--- config.mk ---
export PLATFORM = asap7
export DESIGN_NAME = mem_arbiter_flat
export DESIGN_NICKNAME = d
export VERILOG_FILES = /design/src/rtl/mem_arbiter_if.sv /design/src/rtl/mem_arbiter.sv /design/src/flat_wrapper.sv
export SDC_FILE = /design/constraint.sdc
export NUM_CORES = 1
export LEC_CHECK = 0
export BUFFER_PORTS_ARGS = -buffer_cell BUFx2_ASAP7_75t_R
export CAP_MARGIN = 25
export CORE_MARGIN = 0.5
export CORE_UTILIZATION = 50
export CORNER = WC
export DETAILED_ROUTE_END_ITERATION = 7
export MAX_ROUTING_LAYER = M5
export PLACE_DENSITY_LB_ADDON = 0.25
export SLEW_MARGIN = 15
export SYNTH_ARGS = -nofsm -noshare
export SYNTH_HDL_FRONTEND = slang
export SYNTH_SLANG_ARGS = --single-unit
--- constraint.sdc ---
# times in ps, capacitances in fF
create_clock -name clk -period 400 [get_ports clk]
set_input_delay 20 -clock clk [delete_from_list [all_inputs] [get_ports clk]]
set_output_delay 20 -clock clk [all_outputs]
set_load 2 [all_outputs]
--- src/rtl/mem_arbiter_if.sv ---
// Bundle of the instruction, data and shared-memory ports of the memory arbiter.
// The arbiter owns the memory command, so its side of the bundle is the master modport.
interface mem_arbiter_if #(
    parameter int ADDR_W = 32,
    parameter int DATA_W = 32
);
    logic              i_req;
    logic [ADDR_W-1:0] i_addr;
    logic              i_flush;
    logic              i_ready;
    logic [DATA_W-1:0] i_rdata;

    logic                d_req;
    logic                d_we;
    logic [ADDR_W-1:0]   d_addr;
    logic [DATA_W-1:0]   d_wdata;
    logic [DATA_W/8-1:0] d_wstrb;
    logic                d_ready;
    logic [DATA_W-1:0]   d_rdata;

    logic                m_req;
    logic                m_we;
    logic [ADDR_W-1:0]   m_addr;
    logic [DATA_W-1:0]   m_wdata;
    logic [DATA_W/8-1:0] m_wstrb;
    logic                m_ready;
    logic [DATA_W-1:0]   m_rdata;

    modport master (
        input  i_req, i_addr, i_flush,
        output i_ready, i_rdata,
        input  d_req, d_we, d_addr, d_wdata, d_wstrb,
        output d_ready, d_rdata,
        output m_req, m_we, m_addr, m_wdata, m_wstrb,
        input  m_ready, m_rdata
    );

    modport slave (
        output i_req, i_addr, i_flush,
        input  i_ready, i_rdata,
        output d_req, d_we, d_addr, d_wdata, d_wstrb,
        input  d_ready, d_rdata,
        input  m_req, m_we, m_addr, m_wdata, m_wstrb,
        output m_ready, m_rdata
    );
endinterface

--- src/rtl/mem_arbiter.sv ---
// Two-port (instruction/data) arbiter onto a single-outstanding memory bus.
// Data has priority; a starvation counter forces an instruction grant after STARVE_MAX data grants.
// Handshake: a requester holds req and its command stable until its ready pulses for one cycle;
// memory sees a registered m_req/command held until a one-cycle m_ready completes it.
module mem_arbiter #(
    parameter int ADDR_W     = 32,
    parameter int DATA_W     = 32,
    parameter int STARVE_MAX = 4
) (
    input  logic          clk,
    input  logic          rst_n,
    mem_arbiter_if.master bus,
    output logic [1:0]    dbg_state
);
    localparam int CNT_W = $clog2(STARVE_MAX + 1);

    typedef enum logic [1:0] {IDLE = 2'd0, BUSY = 2'd1, RESP = 2'd2} state_t;

    state_t           state, state_nx;
    logic             gnt_i;
    logic             drop;
    logic [CNT_W-1:0] starve;
    logic             any_req;
    logic             pick_i;

    always_comb begin
        any_req = bus.i_req | bus.d_req;
        pick_i  = bus.i_req & (~bus.d_req | (starve == CNT_W'(STARVE_MAX)));
    end

    always_ff @(posedge clk or negedge rst_n) begin
        if (!rst_n) state <= IDLE;
        else        state <= state_nx;
    end

    always_comb begin
        state_nx = state;
        case (state)
            IDLE:    if (any_req) state_nx = BUSY;
            BUSY:    if (bus.m_ready) state_nx = RESP;
            RESP:    state_nx = IDLE;
            default: state_nx = IDLE;
        endcase
    end

    // Ready pulses are combinational on RESP so a flush in that very cycle can still cancel the fetch.
    always_comb begin
        bus.i_ready = (state == RESP) & gnt_i & ~drop & ~bus.i_flush;
        bus.d_ready = (state == RESP) & ~gnt_i;
        dbg_state   = state;
    end

    always_ff @(posedge clk or negedge rst_n) begin
        if (!rst_n) begin
            bus.m_req   <= 1'b0;
            bus.m_we    <= 1'b0;
            bus.m_addr  <= '0;
            bus.m_wdata <= '0;
            bus.m_wstrb <= '0;
            bus.i_rdata <= '0;
            bus.d_rdata <= '0;
            gnt_i       <= 1'b0;
            drop        <= 1'b0;
            starve      <= '0;
        end else begin
            case (state)
                IDLE: begin
                    drop <= 1'b0;
                    if (!bus.i_req) starve <= '0;
                    if (any_req) begin
                        bus.m_req <= 1'b1;
                        gnt_i     <= pick_i;
                        if (pick_i) begin
                            bus.m_we    <= 1'b0;
                            bus.m_addr  <= bus.i_addr;
                            bus.m_wdata <= '0;
                            bus.m_wstrb <= '0;
                            starve      <= '0;
                            drop        <= bus.i_flush;
                        end else begin
                            bus.m_we    <= bus.d_we;
                            bus.m_addr  <= bus.d_addr;
                            bus.m_wdata <= bus.d_wdata;
                            bus.m_wstrb <= bus.d_wstrb;
                            if (bus.i_req && starve != CNT_W'(STARVE_MAX))
                                starve <= starve + CNT_W'(1);
                        end
                    end
                end
                BUSY: begin
                    if (bus.i_flush && gnt_i) drop <= 1'b1;
                    if (bus.m_ready) begin
                        bus.m_req <= 1'b0;
                        if (gnt_i) bus.i_rdata <= bus.m_rdata;
                        else       bus.d_rdata <= bus.m_rdata;
                    end
                end
                RESP:    drop <= 1'b0;
                default: drop <= 1'b0;
            endcase
        end
    end
endmodule

--- src/flat_wrapper.sv ---
// flat-port wrapper written by rule: the top's interface ports become plain ports
module mem_arbiter_flat 
#(
    parameter int ADDR_W     = 32,
    parameter int DATA_W     = 32,
    parameter int STARVE_MAX = 4
)
  (clk, rst_n, dbg_state, bus_i_req, bus_i_addr, bus_i_flush, bus_i_ready, bus_i_rdata, bus_d_req, bus_d_we, bus_d_addr, bus_d_wdata, bus_d_wstrb, bus_d_ready, bus_d_rdata, bus_m_req, bus_m_we, bus_m_addr, bus_m_wdata, bus_m_wstrb, bus_m_ready, bus_m_rdata);
  mem_arbiter_if #(.ADDR_W(ADDR_W), .DATA_W(DATA_W)) bus_i ();
  input  logic clk;
  input  logic rst_n;
  output logic [1:0] dbg_state;
  input wire logic [$bits(bus_i.i_req)-1:0] bus_i_req;
  input wire logic [$bits(bus_i.i_addr)-1:0] bus_i_addr;
  input wire logic [$bits(bus_i.i_flush)-1:0] bus_i_flush;
  output wire logic [$bits(bus_i.i_ready)-1:0] bus_i_ready;
  output wire logic [$bits(bus_i.i_rdata)-1:0] bus_i_rdata;
  input wire logic [$bits(bus_i.d_req)-1:0] bus_d_req;
  input wire logic [$bits(bus_i.d_we)-1:0] bus_d_we;
  input wire logic [$bits(bus_i.d_addr)-1:0] bus_d_addr;
  input wire logic [$bits(bus_i.d_wdata)-1:0] bus_d_wdata;
  input wire logic [$bits(bus_i.d_wstrb)-1:0] bus_d_wstrb;
  output wire logic [$bits(bus_i.d_ready)-1:0] bus_d_ready;
  output wire logic [$bits(bus_i.d_rdata)-1:0] bus_d_rdata;
  output wire logic [$bits(bus_i.m_req)-1:0] bus_m_req;
  output wire logic [$bits(bus_i.m_we)-1:0] bus_m_we;
  output wire logic [$bits(bus_i.m_addr)-1:0] bus_m_addr;
  output wire logic [$bits(bus_i.m_wdata)-1:0] bus_m_wdata;
  output wire logic [$bits(bus_i.m_wstrb)-1:0] bus_m_wstrb;
  input wire logic [$bits(bus_i.m_ready)-1:0] bus_m_ready;
  input wire logic [$bits(bus_i.m_rdata)-1:0] bus_m_rdata;
  assign bus_i.i_req = bus_i_req;
  assign bus_i.i_addr = bus_i_addr;
  assign bus_i.i_flush = bus_i_flush;
  assign bus_i_ready = bus_i.i_ready;
  assign bus_i_rdata = bus_i.i_rdata;
  assign bus_i.d_req = bus_d_req;
  assign bus_i.d_we = bus_d_we;
  assign bus_i.d_addr = bus_d_addr;
  assign bus_i.d_wdata = bus_d_wdata;
  assign bus_i.d_wstrb = bus_d_wstrb;
  assign bus_d_ready = bus_i.d_ready;
  assign bus_d_rdata = bus_i.d_rdata;
  assign bus_m_req = bus_i.m_req;
  assign bus_m_we = bus_i.m_we;
  assign bus_m_addr = bus_i.m_addr;
  assign bus_m_wdata = bus_i.m_wdata;
  assign bus_m_wstrb = bus_i.m_wstrb;
  assign bus_i.m_ready = bus_m_ready;
  assign bus_i.m_rdata = bus_m_rdata;
  mem_arbiter #(.ADDR_W(ADDR_W), .DATA_W(DATA_W), .STARVE_MAX(STARVE_MAX)) u_core (.clk(clk), .rst_n(rst_n), .bus(bus_i), .dbg_state(dbg_state));
endmodule
* Word-level counts from Yosys, hierarchy flattened
Cells that the tools add are included.
** Operators by class
- Add/sub/neg operators :: 1
- Equal/unequal tests :: 7
- Mux-type cells :: 18
- Bitwise logic cells :: 11
- Reduce and logical (&&, ||, !) cells :: 9
** Operator list (count)
- 2-to-1 mux 32 bit :: 2
- 2-to-1 mux 3 bit :: 4
- AND reduction 3 bit :: 3
- 2-to-1 mux 1 bit :: 6
- bitwise AND 1 bit :: 5
- 2-to-1 mux 2 bit :: 2
- 2-to-1 mux 4 bit :: 1
- != test 2 x 1 -> 1 bit, second input constant :: 2
- NOT 1 bit :: 4
- one-hot mux 1 bit (2 select lines) :: 2
- one-hot mux 2 bit (2 select lines) :: 1
- AND reduction 2 bit :: 2
- adder 3 x 1 -> 3 bit, second input constant :: 1
- == test 3 bit, second input constant :: 1
- != test 3 bit, second input constant :: 1
- == test 2 x 1 -> 1 bit, second input constant :: 1
- == test 2 bit, second input constant :: 1
- logical AND 1 bit :: 2
- zero test 2 bit :: 1
- != test 2 bit, second input constant :: 1
- bitwise OR 1 bit :: 2
- nonzero test 2 bit :: 1
** Storage, ports and cells
- Register bits :: 141
- Bits of input ports :: 139
- Output and inout bits :: 138
- Word-level logic and storage cells :: 57

* Logic depth before layout (Yosys ltp)
Gate-level depths: netlist (run 1).
- Depth in word-level cells :: 6
- Depth in mapped cells :: 7
- Depth with buffers taken out :: 4

* Worst setup path after synthesis (run 1)
Ideal clock, no wire load.
- Path kind :: register -> register
- From :: register u_core.state[1], in the netlist u_core.dbg_state[1]
- To :: register, netlist name u_core.bus.i_rdata[10]
- Setup time :: 34.0 ps
- Arrival time :: 337.4 ps
- Required time :: 366.0 ps
- Slack :: 28.6 ps
- Cell stages (with the launch flop) :: 7
- Path buffers :: 2
- Clock period less this slack :: 371.4 ps
- Path through :: DFFASRHQNx1 > INVx2 > OR4x1 > BUFx3 > BUFx6f > NAND2x1 > OA21x2
** On the way
- Cells in the longest elaborated chain, start to end :: 2
** RTL lines
- start, declared :: RTL line mem_arbiter.sv:19 : state_t state, state_nx;
- start signal, assigned :: RTL line mem_arbiter.sv:33 : else state <= state_nx;
- == test 2 x 1 -> 1 bit :: RTL line mem_arbiter.sv:66 : case (state)
- AND reduction 3 bit (no source line)
No other way between the ends.
A chain may end at the register's enable or synchronous reset.

* Worst setup path in the final report (run 1)
- From :: register u_core.state[0], in the netlist u_core.dbg_state[0]
- To :: register, netlist name u_core.bus.d_rdata[0]
** On the way
- Cells in the longest elaborated chain, start to end :: 2
** RTL lines (RTL line)
- == test 2 x 1 -> 1 bit :: mem_arbiter.sv:66
- AND reduction 3 bit (no source line)
No other way between the ends.

==> results by stage, run 1 <==
Outcome:
- The run finished, with violations left.
- The checks that failed: negative setup slack.

Clock network:
- The buffer levels on the longest clock path is 2.
- The root buffer cell chosen for the clock tree is BUFx4_ASAP7_75t_R.
- The clock-pin slew reported for the worst setup and hold paths after clock tree synthesis is 25 ps.
- TritonCTS built the clock tree.
- Buffers inserted during clock tree synthesis total 17.
- The H-tree was split into 4 levels.
- At the later pin of the worst-skew pair, clock insertion delay measures 125 ps.
- The clock drives ~140 sinks.

Worst setup path:
- The worst register-to-register path begins at u_core.dbg_state[0].
- The worst register-to-register path ends at u_core.bus.d_rdata[0].
- The length in cells of the worst reg-to-reg path is 5.
- At the worst endpoint, the arrival time is between 500 and 600 ps.
- The startpoint class of the critical path is a flop.
- The critical path endpoint is u_core.bus.d_rdata[0].
- The internal reg-to-reg setup slack is -10 ps.
- Along the worst path, the maximum fanout reaches 26.
- Data on the critical path is required at its endpoint by ~500 ps.
- The worst setup path is of the reg2reg kind.
- The first element of the critical path is u_core.dbg_state[0].
- The worst setup path is captured at a flop.

Global route:
- Entering global routing, the biggest net connects 74 pins.
- The first-pass GRT wire length is ~3900 um.
- The number of global-route vias before repair is 8545.
- The total congestion overflow after global routing is 0.
- Global routing used between 10% and 20% of the available tracks across all layers.

Synthesis:
- The number of distinct library cells after synthesis is 26.
- The share of flip-flops with an asynchronous set or reset after synthesis is 100%.
- The mapped netlist covers roughly 100 um2.
- Ranked by instance count, the synthesized netlist is headed by INVx1_ASAP7_75t_R, DFFASRHQNx1_ASAP7_75t_R, NAND2x1_ASAP7_75t_R.
- Sequential cells were found to cover a little over half of the synthesized design area.
- The most used flip-flop cell after synthesis is DFFASRHQNx1_ASAP7_75t_R.
- The mean cell area of the mapped netlist is between 0.1 and 0.15 um2.
- The number of warning messages in the yosys log is 1.
- The most area-hungry cell type in the Yosys netlist is DFFASRHQNx1_ASAP7_75t_R.
- Synthesis produced 689 cells.
- The share of the synthesized area in the top cell type is about 53%.
- The most common cell in the synthesized netlist is INVx1_ASAP7_75t_R.
- Synthesis inferred approximately 140 register bits.
- Sorting the synthesized cells by area gives the leading types as DFFASRHQNx1_ASAP7_75t_R, NAND2x1_ASAP7_75t_R, INVx1_ASAP7_75t_R.

Detailed routing:
- In this run the remaining antenna-violating nets after routing total 0.
- In this run, the number of DRC markers left after iteration 0 of detailed routing was roughly 360.
- The total length of routed wires is ~2900 um.
- After detailed routing, the average wire length per cell comes to around 1.8 um.
- The first detailed-routing pass took 4 iterations.
- The overall via count from detail_route is 9720.
- The number of vias per cell after detailed routing is around 6.
- The detailed-route DRC error count is 0.

Floorplanning:
- The area enclosed by the die boundary is approximately 230 um2.
- The die is 15.1 um wide.
- The initialized floorplan defines 52 standard-cell rows.
- Pin placement for this block handled around 280 I/O pins.
- The placeable core area is a little under 200 um2.
- The vertical die dimension is around 15 um.
- The starting density of the core is 50.6%.

Placement:
- The wire-length estimate of the detail-placed layout is 1490 um.
- The count of buffers inserted at the top-level ports is between 200 and 300.
- The final weighted congestion of routability-driven global placement is about 0.59.
- Before CTS, the worst setup slack after placement is approximately 7.7 ps.
- In this run the cell area measured after placement is between 100 and 150 um2.
- After detailed placement, the design holds a cell count of around 1200.

Power:
- The reported leakage power is about 1600 nW.
- Summed over all nets, the switching power comes to 702 uW.
- The combinational share of power is roughly 49%.
- The design draws 1.91 mW.
- The fraction of power spent switching nets is 36.7%.
- The total power divided by cell area is roughly 12000 mW/mm2.
- The internal power is between 1 and 1.5 mW.
- The clock network burns between 10% and 20% of the power.
- The worst ir drop on vdd is 4.57 mV.
- Registers are responsible for 34.7% of the overall power.

Layout:
- The post-route cell area is ~160 um2.
- In the final layout, flip-flops and latches occupy ~53 um2.
- The synthesis-to-layout area growth is 61.5%.
- After the flow finishes, the layout carries non-filler instances totaling roughly 1600.
- Measured on the finished design, the core utilization comes to roughly four fifths.
- Summing all multi-input logic gate instances after layout gives around 34 um2.
- The final net count is between 1500 and 2000.
- The number of diodes added for antenna fixing is 0.
- The layout cell share with drive strength beyond 1 is 54.9%.
- Fill cells in the final layout number 762.

Timing:
- The max-slew violation count is 0.
- The hold violation count in the final report is 0.
- Setup repair after global routing could not meet its margin everywhere.
- The clock period minus worst slack is 410 ps.
- The worst pin sits at a relative slew slack of 43.7%.
- The achievable frequency is about 2.4 GHz.
- At the pin with the least slew margin, the transition time is approximately 180 ps.
- The worst setup skew after layout is approximately 9 ps.
- Setup slack on the critical path of the routed design comes to -9.68 ps.
- In the finished design, the share of the clock period the worst path needs comes to 102%.
- Setup violations remaining at the end of the flow were counted as 27.

Flow run:
- The tool flagged a number of max-cap violations equal to 0.

Worst hold path:
- The worst hold path belongs to the class in2reg.
==> critical path: stages (launching register included) <==
cell                     delay, ps
DFFASRHQNx1_ASAP7_75t_R        103
BUFx2_ASAP7_75t_R               43
OR4x2_ASAP7_75t_R               91
BUFx4f_ASAP7_75t_R              65
NAND2x1_ASAP7_75t_R             31
OA21x2_ASAP7_75t_R              36
==> layout by cell type, fill, tap and decap left out, drive strengths merged, types with 2 or more instances in the layout <==
cell	instances
BUF	704
INV	184
DFFASRHQN	141
TIEHI	141
NAND2	103
OA21	69
OAI22	37
AO21	34
NOR2	33
OA22	32
AND3	4
AND2	4
AO32	3
CKINVDC	3
AND4	2
OR3	2
OR4	2
==> worst min-delay path by stage <==
stage | from | end | slack (ps) | depth (start not counted)
6_report | bus_d_wdata[1] | u_core.bus.m_wdata[1] | 6 | 6
5_1_grt | bus_d_wdata[27] | u_core.bus.m_wdata[27] | 1 | 6
4_1_cts | bus_d_addr[18] | u_core.bus.m_addr[18] | -43 | 4
3_5_place_dp | rst_n | u_core.bus.i_rdata[27] | 49 | 1
3_3_place_gp | rst_n | u_core.bus.i_rdata[27] | 49 | 1
2_1_floorplan | rst_n | u_core.bus.d_rdata[0] | -8 | 0
==> timing repair <==
| action | CTS | global route |
|---|---|---|
| setup endpoints to repair | 1 | 26 |
| pin swaps | 0 | 3 |
| setup buffers | 4 | 10 |
| hold endpoints to repair | 216 | 62 |
| hold buffers | 246 | 122 |
| cloned | 0 | 4 |
==> through the flow <==
stage                     hold WS [ps]  TNS (ps)
after global routing              1.23      -447
after detailed placement          49.2         0
after global placement            48.8         0
final                             6.49      -125
after floorplan                  -8.25         0
after CTS                        -42.7         0
==> metal layers <==
layer  vias up  GRT usage [%]  wire [um]
M2        5077           28.1        869
M4         178           3.75        322
M6           0              -          0
M7           -              -          0
M3         878           26.8       1530
M1        3587              -          -
M5           0           4.77        139
==> power groups by stage <==
| stage | Clock [mW] | Combinational (mW) | Sequential [mW] |
|---|---|---|---|
| after floorplan | 0 | 0.592 | 0.652 |
| after global placement | 0 | 0.800 | 0.664 |
| after detailed placement | 0 | 0.808 | 0.666 |
| after CTS | 0.320 | 0.871 | 0.658 |
| after global routing | 0.331 | 0.968 | 0.671 |
| final | 0.319 | 0.931 | 0.663 |
==> flip-flops by register name, summed over array words and instances, names as in the netlist <==
register / flops
u_core.bus.d_rdata: 32
u_core.bus.i_rdata: 32
u_core.bus.m_addr: 32
u_core.bus.m_req: 1
u_core.bus.m_wdata: 32
u_core.bus.m_we: 1
u_core.bus.m_wstrb: 4
u_core.dbg_state: 2
u_core.drop: 1
u_core.gnt_i: 1
u_core.starve: 3
==> final cells by class <==
type                            instances  area share [%]
Timing Repair Buffer                  684            31.8
Inverter                              175            4.74
Tie cell                              141            3.81
Clock inverter                         12            1.15
Multi-Input combinational cell        329            21.2
Tap cell                              104            1.88
Clock buffer                           20            2.43
Sequential cell                       141            33.1
==> logic make-up after synthesis <==
group | share of synthesized area, %
xor gates and xnor gates | 0.160
DFF | 53.4
other | 0.0437
AOI/OAI and AO/OA | 20.6
and+or+nand+nor | 13.3
buffers and inverters | 12.4
Power figures use the tool's default switching activity.
==> run 2, diff against run 1 <==
==> constraint.sdc (replaced) <==
# times in ps, capacitances in fF
create_clock -name clk -period 400 [get_ports clk]
set_input_delay 40 -clock clk [delete_from_list [all_inputs] [get_ports clk]]
set_output_delay 40 -clock clk [all_outputs]
set_load 2 [all_outputs]
==> results by stage, run 2 (synthesis results as in run 1) <==
Timing:
- The hold violation count in the final report is 0 (unchanged).
- RSZ-0062 raised after global routing: true (unchanged).
- The clock period minus worst slack is 393 ps (was 410 ps).
- The final critical-path share of the clock period is 98.3% (was 102%).
- The total negative slack for setup checks is 0 ps (was -125 ps).
- The achievable frequency was 2.54 GHz (was 2.44 GHz).
- The final-layout worst hold slack is 5.71 ps (was 6.49 ps).
- The max-slew violation count is 0 (unchanged).
- The worst setup skew after layout was 7.31 ps (was 8.81 ps).
- The number of endpoints failing setup at the final stage is 0 (was 27).
- The normalized max-slew margin is 47.5% (was 43.7%).
- The transition time at the pin with the least slew margin is 168 ps (was 180 ps).

Detailed routing:
- The mean routed wirelength per cell was 1.61 um (was 1.78 um).
- The number of vias per cell after detailed routing is 5.86 (was 6.05).
- The total length of routed wires is 2350 um (was 2860 um).
- The starting DRC count in detailed routing is 172 (was 357).
- The overall via count from detail_route is 8555 (was 9720).
- The number of nets with antenna violations after detailed routing is 0 (unchanged).
- The detailed-route DRC error count is 0 (unchanged).
- The number of search-and-repair iterations in the first detailed-routing pass is 4 (unchanged).

Layout:
- The post-route cell area was 151 um2 (was 162 um2).
- The synthesis-to-layout area growth is 50.5% (was 61.5%).
- Most used cells in the layout excluding fill and tap cells: BUFx2_ASAP7_75t_R, INVx1_ASAP7_75t_R, DFFASRHQNx1_ASAP7_75t_R, TIEHIx1_ASAP7_75t_R, NAND2x1_ASAP7_75t_R (unchanged).
- The number of diodes added for antenna fixing is 0 (unchanged).
- The final net count is 1481 (was 1628).
- The layout cell share with drive strength beyond 1 is 50.0% (was 54.9%).
- The leading cell type in the layout, fill and taps excluded is BUFx2_ASAP7_75t_R (unchanged).

Power:
- The total power divided by cell area is 12200 mW/mm2 (was 11800 mW/mm2).
- The power after layout is 1.84 mW (was 1.91 mW).
- The worst ir drop on vdd is 4.84 mV (was 4.57 mV).
- The reported leakage power is 1440 nW (was 1580 nW).

Placement:
- The count of buffers inserted at the top-level ports is 276 (unchanged).
- The post-place instance area is 128 um2 (was 127 um2).
- The final weighted congestion of routability-driven global placement is 0.606 (was 0.593).
- The sum of net half-perimeters after detailed placement is 1520 um (was 1490 um).

Flow run:
- The count of maximum capacitance violations is 0 (unchanged).

Outcome:
- Outcome: finished clean (was complete, but fails checks).

Global route:
- The maximum number of pins on one net before global-route repair was 70 (was 74).
- The total congestion overflow after global routing is 0 (unchanged).
- The first-pass GRT wire length is 3760 um (was 3860 um).
- The overall routing resource usage is 16.2% (was 16.8%).
- The number of global-route vias before repair is 8464 (was 8545).

Worst setup path:
- The kind of capture point of the worst setup path is a flop (unchanged).
- The kind of critical path is reg2reg (unchanged).
- The highest net fanout along the worst path was 21 (was 26).
- The largest stage delay on the critical path was 99 ps (was 103 ps).
- The first element of the critical path is u_core.dbg_state[1] (was u_core.dbg_state[0]).
- The critical register-to-register path startpoint is u_core.dbg_state[1] (was u_core.dbg_state[0]).
- The critical path required time is 481 ps (was 492 ps).
- The library cell contributing the largest single delay on the critical path is DFFASRHQNx1_ASAP7_75t_R (unchanged).
- The startpoint class of the critical path is a flop (unchanged).
- The arrival time at the worst endpoint came to 474 ps (was 501 ps).
- List of cells traversed by the critical path: BUFx3 > AND2x4 > OA21x2 > BUFx10 > NAND2x1 > OAI22x1 (was BUFx2 > OR4x2 > BUFx4f > NAND2x1 > OA21x2).

Floorplanning:
- The placeable core area is 198 um2 (unchanged).
- The vertical die dimension was 15.1 um (unchanged).
- The area enclosed by the die boundary was 229 um2 (unchanged).
- The starting density of the core was 50.6% (unchanged).
- The die width came to 15.1 um (unchanged).
- The number of cell rows was 52 (unchanged).
- The I/O pin total was 277 (unchanged).

Worst hold path:
- The source of the worst hold timing path is bus_d_wdata[7] (was bus_d_wdata[1]).
- The kind of path behind the tightest hold check is in2reg (unchanged).

Clock network:
- The number of clock sinks seen by CTS is 141 (unchanged).
- The clock-pin slew reported for the worst setup and hold paths after clock tree synthesis is 23 ps (was 25 ps).
- The CTS buffer count is 17 (unchanged).
- The insertion delay to the later sink of the worst-skew pair is 121 ps (was 125 ps).
- The CTS tree is built (unchanged).
- The buffer levels on the longest clock path is 2 (unchanged).
- The maximum level of the CTS H-tree came to 4 (unchanged).
- The clock root buffer is BUFx4_ASAP7_75t_R (unchanged).
run 2: worst max-delay path: cells and delay by family (launching register included):
kind,cells,cell delay [ps]
buffers and inverters,2,102
DFF,1,99
and+or+nand+nor,2,55
AOI/OAI and AO/OA,2,88
run 2: area by class of cell:
| type | count | area [um2] |
|---|---|---|
| tie cells | 141 | 6.17 |
| clock inverters | 10 | 1.36 |
| flip-flops and latches | 141 | 53.5 |
| fillers | 924 | 47.3 |
| multi-input cells | 329 | 34.2 |
| clock buffers | 22 | 4.13 |
| well taps | 104 | 3.03 |
| inverters | 175 | 7.67 |
| repair buffers | 537 | 40.6 |
run 2: per-stage QoR:
| stage | setup WS (ps) | cells | util [%] |
|---|---|---|---|
| CTS | 0.432 | 1443 | 75.4 |
| global route | -4.89 | 1459 | 76.1 |
| finish | 6.97 | 1459 | 76.1 |
| global placement | 23.8 | 1193 | 64.5 |
| detailed placement | 16.9 | 1193 | 64.5 |
| floorplan | 28.6 | 829 | - |
run 2: routing by layer:
| metal | track usage (%) | routed length (um) | up-vias |
|---|---|---|---|
| M4 | 3.99 | 244 | 153 |
| M2 | 27.4 | 782 | 4497 |
| M3 | 25.6 | 1200 | 612 |
| M1 | - | - | 3293 |
| M7 | - | 0 | - |
| M5 | 4.36 | 128 | 0 |
| M6 | - | 0 | 0 |
run 2: repair_timing:
item / in CTS / in global routing
pin swaps: 0 / 1
hold buffers: 214 / 12
setup buffers: 4 / 4
setup endpoints to repair: 1 / 31
endpoints found under the hold margin: 209 / 15
run 2: path summary, 6_finish.rpt:
kind / to / slack [ps] / cells after the start
min in group asynchronous: u_core.bus.d_rdata[27] / 13 / 5
max in group asynchronous: u_core.bus.m_wstrb[2] / 298 / 5
min reg2reg: u_core.bus.m_wdata[6] / 83 / 1
min: u_core.bus.m_wdata[7] / 6 / 5
max: u_core.bus.m_wdata[6] / 7 / 6
max reg2reg: u_core.bus.m_wdata[6] / 7 / 6
run 2: report_power, final:
part	internal, mW	total, mW	switching, mW
logic	0.440	0.867	0.427
registers	0.562	0.659	0.0969
clock network	0.177	0.312	0.135
total	1.18	1.84	0.659
==> run 3, diff against run 2 <==
--- a/config.mk
+++ b/config.mk
@@ -13,6 +13,7 @@
 export DETAILED_ROUTE_END_ITERATION = 7
 export MAX_ROUTING_LAYER = M5
 export PLACE_DENSITY_LB_ADDON = 0.25
+export SETUP_SLACK_MARGIN = 15.0
 export SLEW_MARGIN = 15
 export SYNTH_ARGS = -nofsm -noshare
 export SYNTH_HDL_FRONTEND = slang
==> results by stage, run 3 (synthesis results as in run 1) <==
Detailed routing:
- The total length of routed wires is 2370 um (was 2350 um).
- The number of search-and-repair iterations in the first detailed-routing pass is 4 (unchanged).
- The mean routed wirelength per cell was 1.62 um (was 1.61 um).
- The detailed-route DRC error count is 0 (unchanged).
- The number of vias per cell after detailed routing is 5.83 (was 5.86).
- The overall via count from detail_route is 8559 (was 8555).
- The starting DRC count in detailed routing is 151 (was 172).
- The number of nets with antenna violations after detailed routing was 0 (unchanged).

Placement:
- The final weighted congestion of routability-driven global placement is 0.606 (unchanged).
- The post-place setup slack is 16.9 ps (unchanged).
- The number of cells after detailed placement is 1193 (unchanged).
- The sum of net half-perimeters after detailed placement is 1520 um (unchanged).
- The post-place instance area came to 128 um2 (unchanged).
- The count of buffers inserted at the top-level ports was 276 (unchanged).

Clock network:
- The number of clock sinks seen by CTS was 141 (unchanged).
- The buffer levels on the longest clock path is 2 (unchanged).
- The insertion delay to the later sink of the worst-skew pair was 121 ps (about the same).
- The CTS tree was built (unchanged).
- The CTS buffer count is 17 (unchanged).
- The maximum level of the CTS H-tree was 4 (unchanged).
- The clock-pin slew reported for the worst setup and hold paths after clock tree synthesis is 24 ps (was 23 ps).
- The clock root buffer is BUFx4_ASAP7_75t_R (unchanged).

Timing:
- The final critical-path setup slack is 12.7 ps (was 6.97 ps).
- The transition time at the pin with the least slew margin is 198 ps (was 168 ps).
- The worst setup skew after layout is 7.14 ps (was 7.31 ps).
- The normalized max-slew margin is 38.3% (was 47.5%).
- The final critical-path share of the clock period is 96.8% (was 98.3%).
- The total negative slack for setup checks is 0 ps (unchanged).
- The final-layout worst hold slack was 5.12 ps (was 5.71 ps).
- The achievable frequency is 2.58 GHz (was 2.54 GHz).
- RSZ-0062 raised after global routing: true (unchanged).
- The number of endpoints failing setup at the final stage is 0 (unchanged).
- The max-slew violation count was 0 (unchanged).
- The clock period minus worst slack came to 387 ps (was 393 ps).
- The hold violation count in the final report is 0 (unchanged).

Layout:
- The final net count is 1490 (was 1481).
- The synthesis-to-layout area growth is 51.5% (was 50.5%).
- The register area is 53.5 um2 (unchanged).
- The final non-filler cell total is 1468 (was 1459).
- The number of diodes added for antenna fixing came to 0 (unchanged).
- The fill cell instance count of the final layout is 904 (was 924).
- The layout cell share with drive strength beyond 1 is 50.4% (was 50.0%).
- The multi-input combinational cell area is 34.3 um2 (was 34.2 um2).
- The leading cell type in the layout, fill and taps excluded is BUFx2_ASAP7_75t_R (unchanged).
- Most used cells in the layout excluding fill and tap cells: BUFx2_ASAP7_75t_R, INVx1_ASAP7_75t_R, DFFASRHQNx1_ASAP7_75t_R, TIEHIx1_ASAP7_75t_R, NAND2x1_ASAP7_75t_R (unchanged).
- The fraction of the core area covered by cells at the end of the flow was 76.7% (was 76.1%).
- The post-route cell area is 152 um2 (was 151 um2).

Worst setup path:
- The startpoint class of the critical path was a flop (unchanged).
- The kind of capture point of the worst setup path is a primary output (was flop).
- The highest net fanout along the worst path is 4 (was 21).
- The critical path required time is 360 ps (was 481 ps).
- The arrival time at the worst endpoint is 347 ps (was 474 ps).
- The cell class contributing the biggest share of worst-path delay is flip-flops (was buffers and inverters).
- The kind of critical path is reg2out (was reg2reg).
- List of cells traversed by the critical path: BUFx3 > AND5x1 > BUFx3 (was BUFx3 > AND2x4 > OA21x2 > BUFx10 > NAND2x1 > OAI22x1).
- The buffers plus inverters on the worst setup path is 2 (unchanged).
- The largest stage delay on the critical path is 94 ps (was 99 ps).
- By instance count, the cell type seen most on the critical path is BUFx3_ASAP7_75t_R.
- The library cell contributing the largest single delay on the critical path is DFFASRHQNx1_ASAP7_75t_R (unchanged).

Floorplanning:
- The starting density of the core was 50.6% (unchanged).
- The I/O pin total is 277 (unchanged).
- The die width is 15.1 um (unchanged).
- The placeable core area is 198 um2 (unchanged).
- The vertical die dimension came to 15.1 um (unchanged).
- The number of cell rows is 52 (unchanged).
- The area enclosed by the die boundary is 229 um2 (unchanged).

Global route:
- The maximum number of pins on one net before global-route repair is 70 (unchanged).
- The total congestion overflow after global routing is 0 (unchanged).
- The number of global-route vias before repair is 8469 (was 8464).
- The first-pass GRT wire length is 3760 um (about the same).
- The overall routing resource usage was 16.2% (about the same).

Power:
- The internal power is 1.19 mW (was 1.18 mW).
- The worst ir drop on vdd is 4.88 mV (was 4.84 mV).
- The switching power is 663 uW (was 659 uW).
- The combinational share of power is 47.6% (was 47.2%).
- The fraction of power spent switching nets was 35.8% (about the same).
- The share of total power in the clock network came to 16.8% (was 17.0%).
- The reported leakage power is 1460 nW (was 1440 nW).
- The total power divided by cell area is 12200 mW/mm2 (about the same).
- The power after layout is 1.85 mW (was 1.84 mW).
- The part of the total power dissipated in sequential elements is 35.6% (was 35.8%).

Worst hold path:
- The kind of path behind the tightest hold check is in2reg (unchanged).

Flow run:
- The count of maximum capacitance violations was 0 (unchanged).

Outcome:
- Outcome: finished clean (unchanged).
run 3: changes by cell type in the layout (fill, tap and decap cells not counted), sizes merged:
cell  before  now
BUF      559  567
OA21      69   70
run 3: final cells by class:
cell class / count / share of cell area [%]
clock buffer: 22 / 2.72
clock inverter: 10 / 0.894
inverter: 175 / 5.06
multi-input combinational: 330 / 22.6
sequential: 141 / 35.2
tap: 104 / 2.00
tie: 141 / 4.07
timing repair buffer: 545 / 27.4
run 3: worst min-delay path: cells and delay by family:
family                 cells  cell delay [ps]
AND/OR/NAND/NOR            1               18
buffers and inverters      3               78
AO/OA/AOI/OAI              1               14
run 3: power groups by stage:
stage / Combinational [mW] / Clock (mW) / Sequential, mW
3_5_place_dp: 0.815 / 0 / 0.665
6_report: 0.882 / 0.312 / 0.658
2_1_floorplan: 0.592 / 0 / 0.652
3_3_place_gp: 0.808 / 0 / 0.662
5_1_grt: 0.923 / 0.325 / 0.666
4_1_cts: 0.855 / 0.316 / 0.656
run 3: repair_timing:
item                                    4_1_cts  5_1_grt
endpoints found under the setup margin        9       77
hold endpoints to repair                    209       18
hold buffers                                214       15
pin swaps                                     0        2
gates cloned                                  0        2
setup buffers                                 6        7
run 3: routing by layer:
layer	wire length [um]	share of wire [%]	up-vias	GRT usage (%)
M7	0	0	-	-
M6	0	0	0	-
M5	123	5.2	0	4.36
M4	248	10	153	3.99
M3	1210	51	635	25.6
M2	794	33	4458	27.4
M1	-	-	3313	-
run 3: path summary, 6_finish.rpt:
| path | slack [ps] | endpoint | cells after the start | startpoint |
|---|---|---|---|---|
| hold reg to reg | 82 | u_core.bus.m_wdata[6] | 1 | u_core.bus.m_wdata[6] |
| max in group asynchronous | 288 | u_core.bus.i_rdata[17] | 5 | rst_n |
| setup / recovery | 13 | bus_i_ready | 3 | u_core.dbg_state[0] |
| min in group asynchronous | 13 | u_core.bus.d_rdata[27] | 5 | rst_n |
| setup reg to reg | 15 | u_core.bus.i_rdata[13] | 5 | u_core.dbg_state[0] |
| hold / removal | 5 | u_core.bus.m_wdata[5] | 5 | bus_d_wdata[5] |
